==> config.mk <==
export PLATFORM = asap7
export DESIGN_NAME = booth_product_accumulator
export DESIGN_NICKNAME = d
export VERILOG_FILES = /design/src/rtl/booth_product_accumulator.sv
export SDC_FILE = /design/constraint.sdc
export NUM_CORES = 1
export LEC_CHECK = 0
export BUFFER_PORTS_ARGS = -buffer_cell BUFx2_ASAP7_75t_R
export CAP_MARGIN = 20
export CORE_MARGIN = 1
export CORE_UTILIZATION = 50
export CORNER = BC
export CTS_CLUSTER_SIZE = 24
export DETAILED_ROUTE_END_ITERATION = 10
export PLACE_DENSITY = 0.82
export SLEW_MARGIN = 20
export SYNTH_ARGS = -nofsm -noshare
export SYNTH_HDL_FRONTEND = slang
export SYNTH_SLANG_ARGS = --single-unit
==> constraint.sdc <==
# times in ps, capacitances in fF
create_clock -name i_clk -period 460 [get_ports i_clk]
set_input_delay 23 -clock i_clk [delete_from_list [all_inputs] [get_ports i_clk]]
set_output_delay 23 -clock i_clk [all_outputs]
set_load 1 [all_outputs]
==> src/rtl/booth_product_accumulator.sv <==
// booth_product_accumulator: frame-based signed sum of Booth products with overflow detection.
// Define BOOTH_ACC_SATURATE_EN to clamp on overflow instead of wrapping.
module booth_product_accumulator #(
    parameter int ACC_W = 13
) (
    input  logic                    i_clk,
    input  logic                    i_rst,
    input  logic                    i_start,
    input  logic [3:0]              i_count,
    input  logic                    i_clear,
    input  logic                    i_prod_valid,
    input  logic signed [8:0]       i_product,
    output logic                    o_prod_ready,
    output logic                    o_acc_valid,
    output logic signed [ACC_W-1:0] o_acc_out,
    input  logic                    i_acc_ready,
    output logic                    o_overflow,
    output logic                    o_busy
);
    typedef enum logic [2:0] {IDLE = 3'b001, ACCUM = 3'b010, DONE = 3'b100} state_t;
    state_t                  r_state, w_state_nxt;
    logic signed [ACC_W-1:0] r_acc, w_acc_nxt, w_add_res;
    logic [4:0]              r_rem, w_rem_nxt;
    logic                    r_ovf, w_ovf_nxt;
    logic [ACC_W:0]          w_sum;
    logic                    w_add_ovf, w_xfer;
    // One guard bit holds the exact sum; guard and sign disagree exactly on overflow.
    assign w_sum     = {r_acc[ACC_W-1], r_acc} + {{(ACC_W-8){i_product[8]}}, i_product};
    assign w_add_ovf = w_sum[ACC_W] ^ w_sum[ACC_W-1];
`ifdef BOOTH_ACC_SATURATE_EN
    assign w_add_res = !w_add_ovf ? w_sum[ACC_W-1:0] :
                       w_sum[ACC_W] ? {1'b1, {(ACC_W-1){1'b0}}} : {1'b0, {(ACC_W-1){1'b1}}};
`else
    assign w_add_res = w_sum[ACC_W-1:0];
`endif
    assign o_prod_ready = (r_state == ACCUM);
    assign o_acc_valid  = (r_state == DONE);
    assign o_busy       = (r_state != IDLE);
    assign o_acc_out    = r_acc;
    assign o_overflow   = r_ovf;
    assign w_xfer       = i_prod_valid & o_prod_ready;
    always_comb begin
        w_state_nxt = r_state;
        w_acc_nxt   = r_acc;
        w_rem_nxt   = r_rem;
        w_ovf_nxt   = r_ovf;
        if (i_clear) begin
            w_state_nxt = IDLE;
            w_acc_nxt   = '0;
            w_rem_nxt   = '0;
            w_ovf_nxt   = 1'b0;
        end else begin
            case (r_state)
                IDLE: if (i_start) begin
                    w_state_nxt = ACCUM;
                    w_acc_nxt   = '0;
                    w_rem_nxt   = (i_count == 4'd0) ? 5'd16 : {1'b0, i_count};
                    w_ovf_nxt   = 1'b0;
                end
                ACCUM: if (w_xfer) begin
                    w_acc_nxt   = w_add_res;
                    w_ovf_nxt   = r_ovf | w_add_ovf;
                    w_rem_nxt   = r_rem - 5'd1;
                    w_state_nxt = (r_rem == 5'd1) ? DONE : ACCUM;
                end
                DONE: w_state_nxt = i_acc_ready ? IDLE : DONE;
                default: w_state_nxt = IDLE;
            endcase
        end
    end
    always_ff @(posedge i_clk or negedge i_rst) begin
        if (!i_rst) begin
            r_state <= IDLE;
            r_acc   <= '0;
            r_rem   <= '0;
            r_ovf   <= 1'b0;
        end else begin
            r_state <= w_state_nxt;
            r_acc   <= w_acc_nxt;
            r_rem   <= w_rem_nxt;
            r_ovf   <= w_ovf_nxt;
        end
    end
endmodule

# Word-level counts from Yosys, hierarchy flattened
# Cells that the tools add are included.
# totals
regBits	22
elab_cells	39
# op_classes
add_sub_neg	2
n_eq_ne	7
n_mux	19
bitwise	3
n_reduce_logical	4
# ops
cell	n
$mux 13	3
$pmux 13 s2	1
$mux 5	4
$mux 3	5
$add 13x9->14	1
$pmux 5 s2	1
$pmux 3 s3	1
$eq 5x1->1 const B	1
$sub 5x1->5 const B	1
$logic_not 4->1	1
$eq 3x1->1 const B	1
$eq 3x2->1 const B	1
$eq 3x3->1 const B	1
$mux 1	3
$ne 3x1->1 const B	1
$ne 3x2->1 const B	1
$ne 3x3->1 const B	1
$reduce_and 3->1	1
$reduce_bool 3->1	1
$pmux 1 s2	1
$reduce_and 2->1	1
$and 1x1->1	1
$or 1x1->1	1
$xor 1x1->1	1

# Depth between registers and ports, before layout
# Gate-level depths: netlist (run 1).
# logic_depth
ltp_word	6
depth_mapped	10

# Worst setup path before layout (run 1)
# No wires, ideal clock.
# synth_path
path_kind	reg2reg
from	register r_acc[1] (netlist: o_acc_out[1])
to	register r_acc[8] (netlist: o_acc_out[8])
arrival_time_ps	205.0
required_ps	445.0
path_slack_ps	240.0
stages_incl_launch_ff	9
period_less_slack_ps	220.0
cell_sequence	DFFASRHQNx1 > INVx4 > OA211x2 > AO211x2 > MAJx2 > AOI21x1 > XNOR2x2 > OA211x2 > AOI21x1
# synth_via
elab_chain_cells	4
# synth_lines
item	line	rtl
start: declaration	22	logic signed [ACC_W-1:0] r_acc, w_acc_nxt, w_add_res;
start signal: assignment	79	r_acc <= w_acc_nxt;
$add 13x9->14	28	assign w_sum = {r_acc[ACC_W-1], r_acc} + {{(ACC_W-8){i_product[8]}}, i_product};
$mux 13	60	ACCUM: if (w_xfer) begin
$pmux 13 s2	53	case (r_state)
$mux 13	47	if (i_clear) begin
# No other way between the ends. The select of a mux whose other input is x is not followed.
# A chain may end at the register's enable or synchronous reset.

# Final worst setup path (run 1)
# layout_path
from	register r_state[1]
to	register r_acc[8] (netlist: o_acc_out[8])
# layout_via
elab_chain_cells	4
elab_cells_between_ends	9
# layout_lines
item	line	rtl
start: declaration	21	state_t r_state, w_state_nxt;
start signal: assignment	78	r_state <= w_state_nxt;
$eq 3x2->1	36, 53	
$and 1x1->1	41	assign w_xfer = i_prod_valid & o_prod_ready;
$ne 3x2->1 (no line)	--	
$reduce_and 3->1 (no line)	--	
# Several ways; a longest one is shown, not always the timed one.

==> results of run 1 <==
-- registers in the layout, summed over array words and instances (netlist names) --
signal	flops
o_acc_out	13
r_rem	5
r_state	3
o_overflow	1
-- metal layers --
metal / wire (um) / vias to the layer above
M7: 0 / -
M6: 0 / 0
M5: 26 / 2
M4: 54 / 29
M3: 256 / 157
M2: 187 / 1183
M1: - / 815
-- per-stage QoR --
stage | power (uW) | cell area [sq um] | std cells | hold slack [ps] | util [%]
after floorplan | 145 | 27.6 | 229 | -2.79 | -
after CTS | 202 | 31.5 | 312 | 1.67 | 61.9
after detailed placement | 162 | 31.0 | 307 | 35.2 | 61.0
after global placement | 161 | 31.0 | 307 | 34.7 | 61.0
after global routing | 208 | 31.5 | 312 | 1.75 | 61.9
final | 203 | 31.5 | 312 | 3.23 | 61.9
-- power breakdown --
group	internal, uW	switching, uW	leakage, uW
Sequential	55.7	9.47	0.00226
Combinational	48.9	47.2	0.0157
Clock	18.7	23.0	0.000283
Total	123	79.7	0.0183
-- cell type report --
type	instances	share of cell area (%)
multi-input cells	148	51.5
flip-flops and latches	22	26.5
repair buffers	36	8.34
well taps	52	4.82
inverters	28	4.49
tie cells	22	3.06
clock buffers	4	1.25
-- what timing repair did --
item / in CTS / in global routing
endpoints found under the setup margin: 0 / 0
hold endpoints to repair: 21 / 0
hold buffers: 1 / 0
-- cells by family (layout without fill, tap and decap cells) --
| group | Yosys count | in the layout | synth area share, % |
|---|---|---|---|
| AO/OA/AOI/OAI | 72 | 72 | 29.6 |
| AND/OR/NAND/NOR | 56 | 56 | 19.3 |
| buffers and inverters | 37 | 68 | 7.91 |
| flip-flops | 22 | 22 | 31.2 |
| XOR/XNOR | 18 | 18 | 10.9 |
| adder cells (fa/ha/maj) | 2 | 2 | 0.983 |
| other | 1 | 22 | 0.164 |
-- synth_stat cells --
master and number:
AND2x2 12, AND3x1 12, AND4x1 4, AND5x1 2
AO211x2 1, AO21x1 24, AO221x1 3, AO22x1 1
AO32x1 4, AOI21x1 6, BUFx2 6, BUFx3 3
DFFASRHQNx1 22, INVx1 19, INVx2 6, INVx3 2
INVx4 1, MAJx2 2, NAND2x1 8, NOR2x1 4
OA211x2 10, OA21x2 9, OA22x2 2, OAI21x1 10
OAI22x1 2, OR2x2 3, OR3x1 6, OR4x1 1
OR5x1 4, TIEHIx1 1, XNOR2x1 1, XNOR2x2 11
XOR2x2 6
-- path summary, 6_finish.rpt --
| check | end | slack, ps | depth (start not counted) |
|---|---|---|---|
| setup / recovery | o_acc_out[8] | 218 | 7 |
| hold / removal | r_rem[2] | 3 | 2 |
| setup reg to reg | o_acc_out[8] | 218 | 7 |
| hold reg to reg | o_acc_out[7] | 48 | 1 |
| max in group asynchronous | r_state[0] | 417 | 2 |
| min in group asynchronous | o_acc_out[4] | 4 | 2 |
==> impl_results.md, run 1 <==
* Critical path peak fanout at 16
* Fill count at 280
* Post-CTS Repair Setup Buffers at 0
* Delay-heaviest family, CP: compound AO/OA/AOI/OAI gates
* Layout area overhead at 17.8%
* RR Startpoint: r_state[1]
* DP HPWL at 409 um
* Post-Synthesis Cells at 208
* Worst clock skew at 3.73 ps
* GRT overflow at 0
* Register area at 8.34 sq um
* Area of the core at 50.8 sq um
* Max_cap viols at 0
* CTS tree: done
* Slew headroom at 67.8%
* CP arrival at 264 ps
* Final hold vios at 0
* Synthesized area at 26.7 sq um
* Dominant cells by area after synthesis: DFFASRHQNx1 31%, AO21x1 7.9%, XNOR2x2 6.6%
* TritonCTS Buffers at 3
* Peak supply drop at 1.39 mV
* Cell taking the most area after synthesis: DFFASRHQNx1
* Share of cells above drive strength 1 at 40.4%
* Leak Pwr at 0.0183 uW
* Crit path from: r_state[1]
* GRT M3 Usage at 14.6%
* YS warnings at 1
* Area of the die at 86.6 sq um
* HP Class: input port to register
* Clock slew at reported path FFs at 29 ps
* Fin. max-slew vios at 0
* DR vias/cell at 7.01
* Total Wirelength at 523 um
* Clock Latency Late Sink at 36 ps
* Critical path buffers and inverters at 1
* Multi-input gate area at 16.2 sq um
* CP max-delay cell: DFFASRHQNx1
* Tot GR Track Use at 7.27%
* Worst-Margin Slew at 103 ps
* Pwr per Cell Area at 6450 nW/um^2
* Longest Clk Path Bufs at 2
* Critical Path RT at 482 ps
* Die Height at 9.31 um
* Pre-Repair DR Iteration Count at 4
* Crit-path cells: INVx1, OR3x1, OAI22x1, AOI21x1, OR2x2, OA211x2, AOI21x1
* Final setup vio count at 0
* DRT iter0 DRCs at 86
* Layer with the highest usage: M2
* Input/output buffers at 35
* Most frequent cells in the layout: 39 x BUFx2, 24 x AO21x1, 22 x DFFASRHQNx1, 22 x TIEHIx1, 19 x INVx1
* Starting density of the core at 52.6%
* DRC violations left at 0
* Share of the synthesized area in the top cell type at 31.2%
* Antenna Nets Post-Route at 0
* CTS H-tree lvls at 1
* Total Neg Setup Slack at 0 ps
* # IOs at 36
* RSZ-0062 raised after global routing: false
* Critical hold path startpoint: i_count[2]
* Die X at 9.31 um
* Outcome: finished, final reports clean
* Commonest non-fill, non-tap cell in the layout: BUFx2
* Startpoint Class: register
* Fin nets at 280
* DP Worst Slack at 225 ps
* CTS resizes at 0
* Seq/Total Area, Yosys at 31.2%
* CTS sink cnt at 22
* Min Tclk post-route at 242 ps
* GR M2 Demand/Resource at 16.1%
* Cell mode on critical path: AOI21x1
* Yosys reg bits at 22
* Synth unique cells at 33
* Number of global-route vias before repair at 1,995
* Final worst setup slack at 218 ps
* Ant diodes at 0
* Max stage delay on crit path at 50 ps
* Pin count of the biggest net entering global routing at 23
* CTS root buffer: BUFx2
* Placement Rows at 26
* GR Layer Usage M4 at 1.92%
* First-pass GRT wire length at 841 um
* Global placer's final weighted congestion at 0.520
* Syn Area/Cell at 0.128 sq um
* Endpoint class of the critical path: register
* Crit share post-route at 52.5%
* WS Path Type: register to register
* Via count at 2,186
* DR WL/cell at 1.68 um
* Max frequency at 4.14 GHz
Power figures use the tool's default switching activity.
==> inputs of run 2 (changes only) <==
--- a/config.mk
+++ b/config.mk
@@ -5,6 +5,7 @@
 export SDC_FILE = /design/constraint.sdc
 export NUM_CORES = 1
 export LEC_CHECK = 0
+export ABC_AREA = 1
 export BUFFER_PORTS_ARGS = -buffer_cell BUFx2_ASAP7_75t_R
 export CAP_MARGIN = 20
 export CORE_MARGIN = 1
@@ -12,7 +13,7 @@
 export CORNER = BC
 export CTS_CLUSTER_SIZE = 24
 export DETAILED_ROUTE_END_ITERATION = 10
-export PLACE_DENSITY = 0.82
+export PLACE_DENSITY = 0.84
 export SLEW_MARGIN = 20
 export SYNTH_ARGS = -nofsm -noshare
 export SYNTH_HDL_FRONTEND = slang
==> constraint.sdc (replaced) <==
# times in ps, capacitances in fF
create_clock -name i_clk -period 210 [get_ports i_clk]
set_input_delay 10.5 -clock i_clk [delete_from_list [all_inputs] [get_ports i_clk]]
set_output_delay 10.5 -clock i_clk [all_outputs]
set_load 1 [all_outputs]
==> impl_results.md, run 2 <==
* Cell taking the most area after synthesis: DFFASRHQNx1
* First-pass GRT wire length at 918 um
* CTS root buffer: BUFx2
* Count leader, synth: INVx1
* Total Wirelength at 551 um
* Critical hold path startpoint: i_acc_ready
* DR WL/cell at 1.53 um
* Min Tclk post-route at 203 ps
* Die Height at 9.83 um
* Longest Clk Path Bufs at 2
* Util after Layout at 61.1%
* R2R Path End: r_rem[4]
* Setup slack, reg-to-reg at 7 ps
* Total Neg Setup Slack at 0 ps
* # IOs at 36
* Post-Synthesis Cells at 238
* Seq/Total Area, Yosys at 27.2%
* Number of global-route vias before repair at 2,101
* Crit-path cells: INVx1, OR3x1, NOR2x2, NAND2x2, AND3x4, BUFx3, AND3x1, AO21x2
* Slew headroom at 77.3%
* Critical Path RT at 235 ps
* Max stage delay on crit path at 47 ps
* Startpoint Class: register
* WP depth at 8
* GRT overflow at 0
* Delay-heaviest family, CP: simple AND/OR/NAND/NOR gates
* Worst Reg-to-Reg Cells at 8
* DR vias/cell at 6.11
* Post-CTS Repair Setup Buffers at 0
* WL M4 at 50 um
* Hold path endpoint: r_state[2]
* Input/output buffers at 35
* Share of cells above drive strength 1 at 39.3%
* Final Instance Area at 35.9 sq um
* RR Startpoint: r_state[2]
* M3 routed WL at 268 um
* Synth unique cells at 33
* Commonest non-fill, non-tap cell in the layout: BUFx2
* RSZ-0062 raised after global routing: false
* Crit share post-route at 96.7%
* Yosys reg bits at 22
* Fin. max-slew vios at 0
* Pin count of the biggest net entering global routing at 22
* CTS sink cnt at 22
* Ys flop type: DFFASRHQNx1
* Max frequency at 4.92 GHz
* Clock slew at reported path FFs at 26 ps
* Pwr per Cell Area at 24,000 nW/um^2
* Antenna Nets Post-Route at 0
* Via count at 2,206
* Most frequent cells in the layout: 49 x BUFx2, 40 x INVx1, 24 x NAND2x1, 22 x DFFASRHQNx1, 22 x TIEHIx1
* Final hold vios at 0
* Clock Latency Late Sink at 36 ps
* DRT iter0 DRCs at 30
* Max_cap viols at 0
* CTS tree: done
* Placement Rows at 28
* Area of the die at 96.5 sq um
* Top Layer Used: M5
* Worst-Margin Slew at 72.6 ps
* Synth cell count leaders: 40 x INVx1, 24 x NAND2x1, 22 x DFFASRHQNx1
* Pre-Repair DR Iteration Count at 2
* Global placer's final weighted congestion at 0.528
* Peak supply drop at 4.78 mV
* Outcome: finished, final reports clean
* Ys async rst share at 100%
* Share of the synthesized area in the top cell type at 27.2%
* Final setup vio count at 0
* Die X at 9.83 um
* Ant diodes at 0
* TritonCTS Buffers at 3
* Worst clock skew at 3.43 ps
* Hold path depth at 4
* Fill count at 336
* DP HPWL at 447 um
* Fin Hold WS at 1.98 ps
* CTS H-tree lvls at 1
* YS warnings at 1
* M2 WL at 206 um
* Largest register FFs at 13
* Fin nets at 326
* Synthesized area at 30.6 sq um
* Endpoint class of the critical path: register
* Dominant cells by area after synthesis: DFFASRHQNx1 27%, NAND2x1 6.9%, OAI21x1 6.5%
* CP arrival at 228 ps
* Placed cell area at 34.9 sq um
* HP Class: input port to register
* Layout area overhead at 17.3%
* CP max-delay cell: DFFASRHQNx1
* Critical path peak fanout at 10
* Leak Pwr at 0.0214 uW
* Starting density of the core at 52.1%
* Critical path buffers and inverters at 2
* Area of the core at 58.8 sq um
* DRC violations left at 0
* WS Path Type: register to register
* Syn Area/Cell at 0.129 sq um
* Tot GR Track Use at 7.15%
## run 2: changes by cell type after synthesis, sizes merged, moves of 4 or more
cell and change:
INV +16, OR3 -5, AO21 -12, NOR2 +16, NAND2 +26, AND2 -6
OAI21 +7, AND4 -4, XNOR2 +4, AO22 +8, AOI21 +6, OA211 -10
## run 2: per-stage QoR
stage / setup slack, ps / instances / total power [uW]
final: 6.92 / 361 / 862
after global routing: 0.106 / 361 / 894
after CTS: 3.83 / 360 / 864
after detailed placement: 6.10 / 347 / 792
after global placement: 8.78 / 347 / 784
after floorplan: 21.2 / 259 / 757
## run 2: final cells by class
class	count	area (sq um)	share of cell area (%)
inverter	44	2.00	5.56
sequential	22	8.34	23.2
clock buffer	3	0.219	0.609
tap	56	1.63	4.55
multi-input combinational	165	19.1	53.3
tie	22	0.962	2.68
timing repair buffer	49	3.62	10.1
## run 2: how the worst max path moves through the flow
| stage | from | to | slack (ps) |
|---|---|---|---|
| after floorplan | r_state[1] | o_acc_out[8] | 21 |
| after global placement | r_state[1] | r_rem[4] | 9 |
| after detailed placement | r_state[1] | r_rem[4] | 6 |
| after CTS | r_state[1] | r_rem[4] | 4 |
| after global routing | r_state[2] | o_overflow | 0.1 |
| final | r_state[2] | r_rem[4] | 7 |
## run 2: kinds of logic after synthesis
| group | count (synthesis) | share of synthesized area (%) |
|---|---|---|
| buffers and inverters | 50 | 10.1 |
| XOR/XNOR | 24 | 12.8 |
| flip-flops | 22 | 27.2 |
| AND/OR/NAND/NOR | 79 | 26.8 |
| other | 1 | 0.143 |
| AO/OA/AOI/OAI | 62 | 23.0 |
## run 2: report_power, final
group | total [uW] | internal [uW] | switching [uW]
combinational | 568 | 263 | 305
sequential | 226 | 178 | 48.1
clock | 68.0 | 19.7 | 48.3
total | 862 | 461 | 402
## run 2: routing by layer
layer / up-vias / track usage (%)
M3: 109 / 14.5
M2: 1210 / 16.1
M5: 0 / 2.39
M4: 24 / 1.75
M6: 0 / 0
M1: 863 / -
M7: - / 0
## run 2: tightest hold or removal path: cells and delay by family
kind                   cells  cell delay [ps]
AOI/OAI and AO/OA          1               13
and+or+nand+nor            1               13
buffers and inverters      2               14
## run 2: timing repair
action	4_1_cts	5_1_grt
hold buffers	10	1
hold endpoints to repair	27	1
resized for setup	0	1
endpoints found under the setup margin	0	2
==> inputs of run 3 (changes only) <==
--- a/config.mk
+++ b/config.mk
@@ -14,6 +14,7 @@
 export CTS_CLUSTER_SIZE = 24
 export DETAILED_ROUTE_END_ITERATION = 10
 export PLACE_DENSITY = 0.84
+export RECOVER_POWER = 100
 export SLEW_MARGIN = 20
 export SYNTH_ARGS = -nofsm -noshare
 export SYNTH_HDL_FRONTEND = slang
==> impl_results.md, run 3 (synthesis results as in run 2) <==
* Outcome: finished, final reports clean
* Cell Int Power at 460 uW
* DR WL/cell at 1.53 um
* Min Tclk post-route at 203 ps
* Total Wirelength at 551 um
* Final hold vios at 0
* Leak Pwr at 0.0213 uW
* Final setup vio count at 0
* Post-CTS Repair Setup Buffers at 0
* DP Worst Slack at 6.10 ps
* CTS H-tree lvls at 1
* Switching portion of total power at 46.6%
* Longest Clk Path Bufs at 2
* Most frequent cells in the layout: 50 x BUFx2, 41 x INVx1, 24 x NAND2x1, 22 x DFFASRHQNx1, 22 x TIEHIx1
* Fin. max-slew vios at 0
* Critical path peak fanout at 10
* Comb pwr share at 65.9%
* Via count at 2,206
* DR vias/cell at 6.11
* WS Path Type: register to register
* Starting density of the core at 52.1%
* Layout area overhead at 17.2%
* Final worst setup slack at 6.92 ps
* Die X at 9.83 um
* Multi-input gate area at 19.1 sq um
* Die Height at 9.83 um
* DP HPWL at 447 um
* Largest register FFs at 13
* Crit share post-route at 96.7%
* Clock Latency Late Sink at 36 ps
* Input/output buffers at 35
* CP arrival at 228 ps
* Max_cap viols at 0
* Peak supply drop at 4.78 mV
* DRT iter0 DRCs at 30
* Number of global-route vias before repair at 2,101
* Fin Hold WS at 1.98 ps
* Register area at 8.34 sq um
* Power consumption at 861 uW
* Placement Rows at 28
* Clock network power share at 7.9%
* Critical Path RT at 235 ps
* Max frequency at 4.92 GHz
* NetSw at 401 uW
* Global placer's final weighted congestion at 0.528
* Ant diodes at 0
* Worst clock skew at 3.43 ps
* Commonest non-fill, non-tap cell in the layout: BUFx2
* TritonCTS Buffers at 3
* First-pass GRT wire length at 918 um
* Area of the core at 58.8 sq um
* Critical hold path startpoint: i_acc_ready
* Power share of the sequential group at 26.2%
* Pre-Repair DR Iteration Count at 2
* RSZ-0062 raised after global routing: false
* Fill count at 337
* HP Class: input port to register
* Total Neg Setup Slack at 0 ps
* CTS sink cnt at 22
* Pin count of the biggest net entering global routing at 22
* CTS tree: done
* Share of cells above drive strength 1 at 39.0%
* Worst-Margin Slew at 72.6 ps
* Area of the die at 96.5 sq um
* Tot GR Track Use at 7.15%
* Crit path from: r_state[2]
* Antenna Nets Post-Route at 0
* RR Startpoint: r_state[2]
* Fin nets at 326
* Pwr per Cell Area at 24,000 nW/um^2
* CTS root buffer: BUFx2
* DRC violations left at 0
* Util after Layout at 61.0%
* Clock slew at reported path FFs at 26 ps
* Endpoint class of the critical path: register
* Startpoint Class: register
* GRT overflow at 0
* # IOs at 36
* Slew headroom at 77.3%
## run 3: worst paths after layout
check	to	slack [ps]	depth (start not counted)
worst max-delay path	r_rem[4]	7	8
worst min-delay path	r_state[2]	2	4
worst max register to register	r_rem[4]	7	8
worst min register to register	o_overflow	42	1
max in group asynchronous	o_acc_out[1]	164	5
min in group asynchronous	r_state[0]	9	5
## run 3: repair_timing
item | CTS | global route
hold buffers | 10 | 1
hold endpoints to repair | 27 | 1
resized for setup | 0 | 1
endpoints found under the setup margin | 0 | 2
## run 3: per-layer routing
metal,up-vias,GRT usage (%),routed length [um]
M1,863,-,-
M2,1210,16.1,206
M3,109,14.5,268
M4,24,1.75,50
M5,0,2.39,26
M6,0,0,0
M7,-,0,0
## run 3: power by group through the flow
stage	Combinational (uW)	Clock (uW)	Sequential, uW
after floorplan	527	0	230
after global placement	556	0	228
after detailed placement	562	0	230
after CTS	568	69.9	226
after global routing	590	73.9	230
final	567	68.0	226
## run 3: per-stage QoR
stage,instances,instance area (sq um)
2_1_floorplan,259,31.5
3_3_place_gp,347,34.9
3_5_place_dp,347,34.9
4_1_cts,360,35.8
5_1_grt,361,35.9
6_report,361,35.9
## run 3: worst max-delay path, cell delays in order (launching register included)
cell and delay [ps]:
DFFASRHQNx1 47, INVx1 12, OR3x1 23, NOR2x2 15
NAND2x2 16, AND3x4 25, BUFx3 22, AND3x1 19
AO21x2 12
## run 3: layout make-up
type / instances / area share, %
repair buffers: 49 / 10.0
inverters: 44 / 5.53
flip-flops and latches: 22 / 23.2
multi-input cells: 165 / 53.4
clock buffers: 3 / 0.610
well taps: 56 / 4.55
tie cells: 22 / 2.68
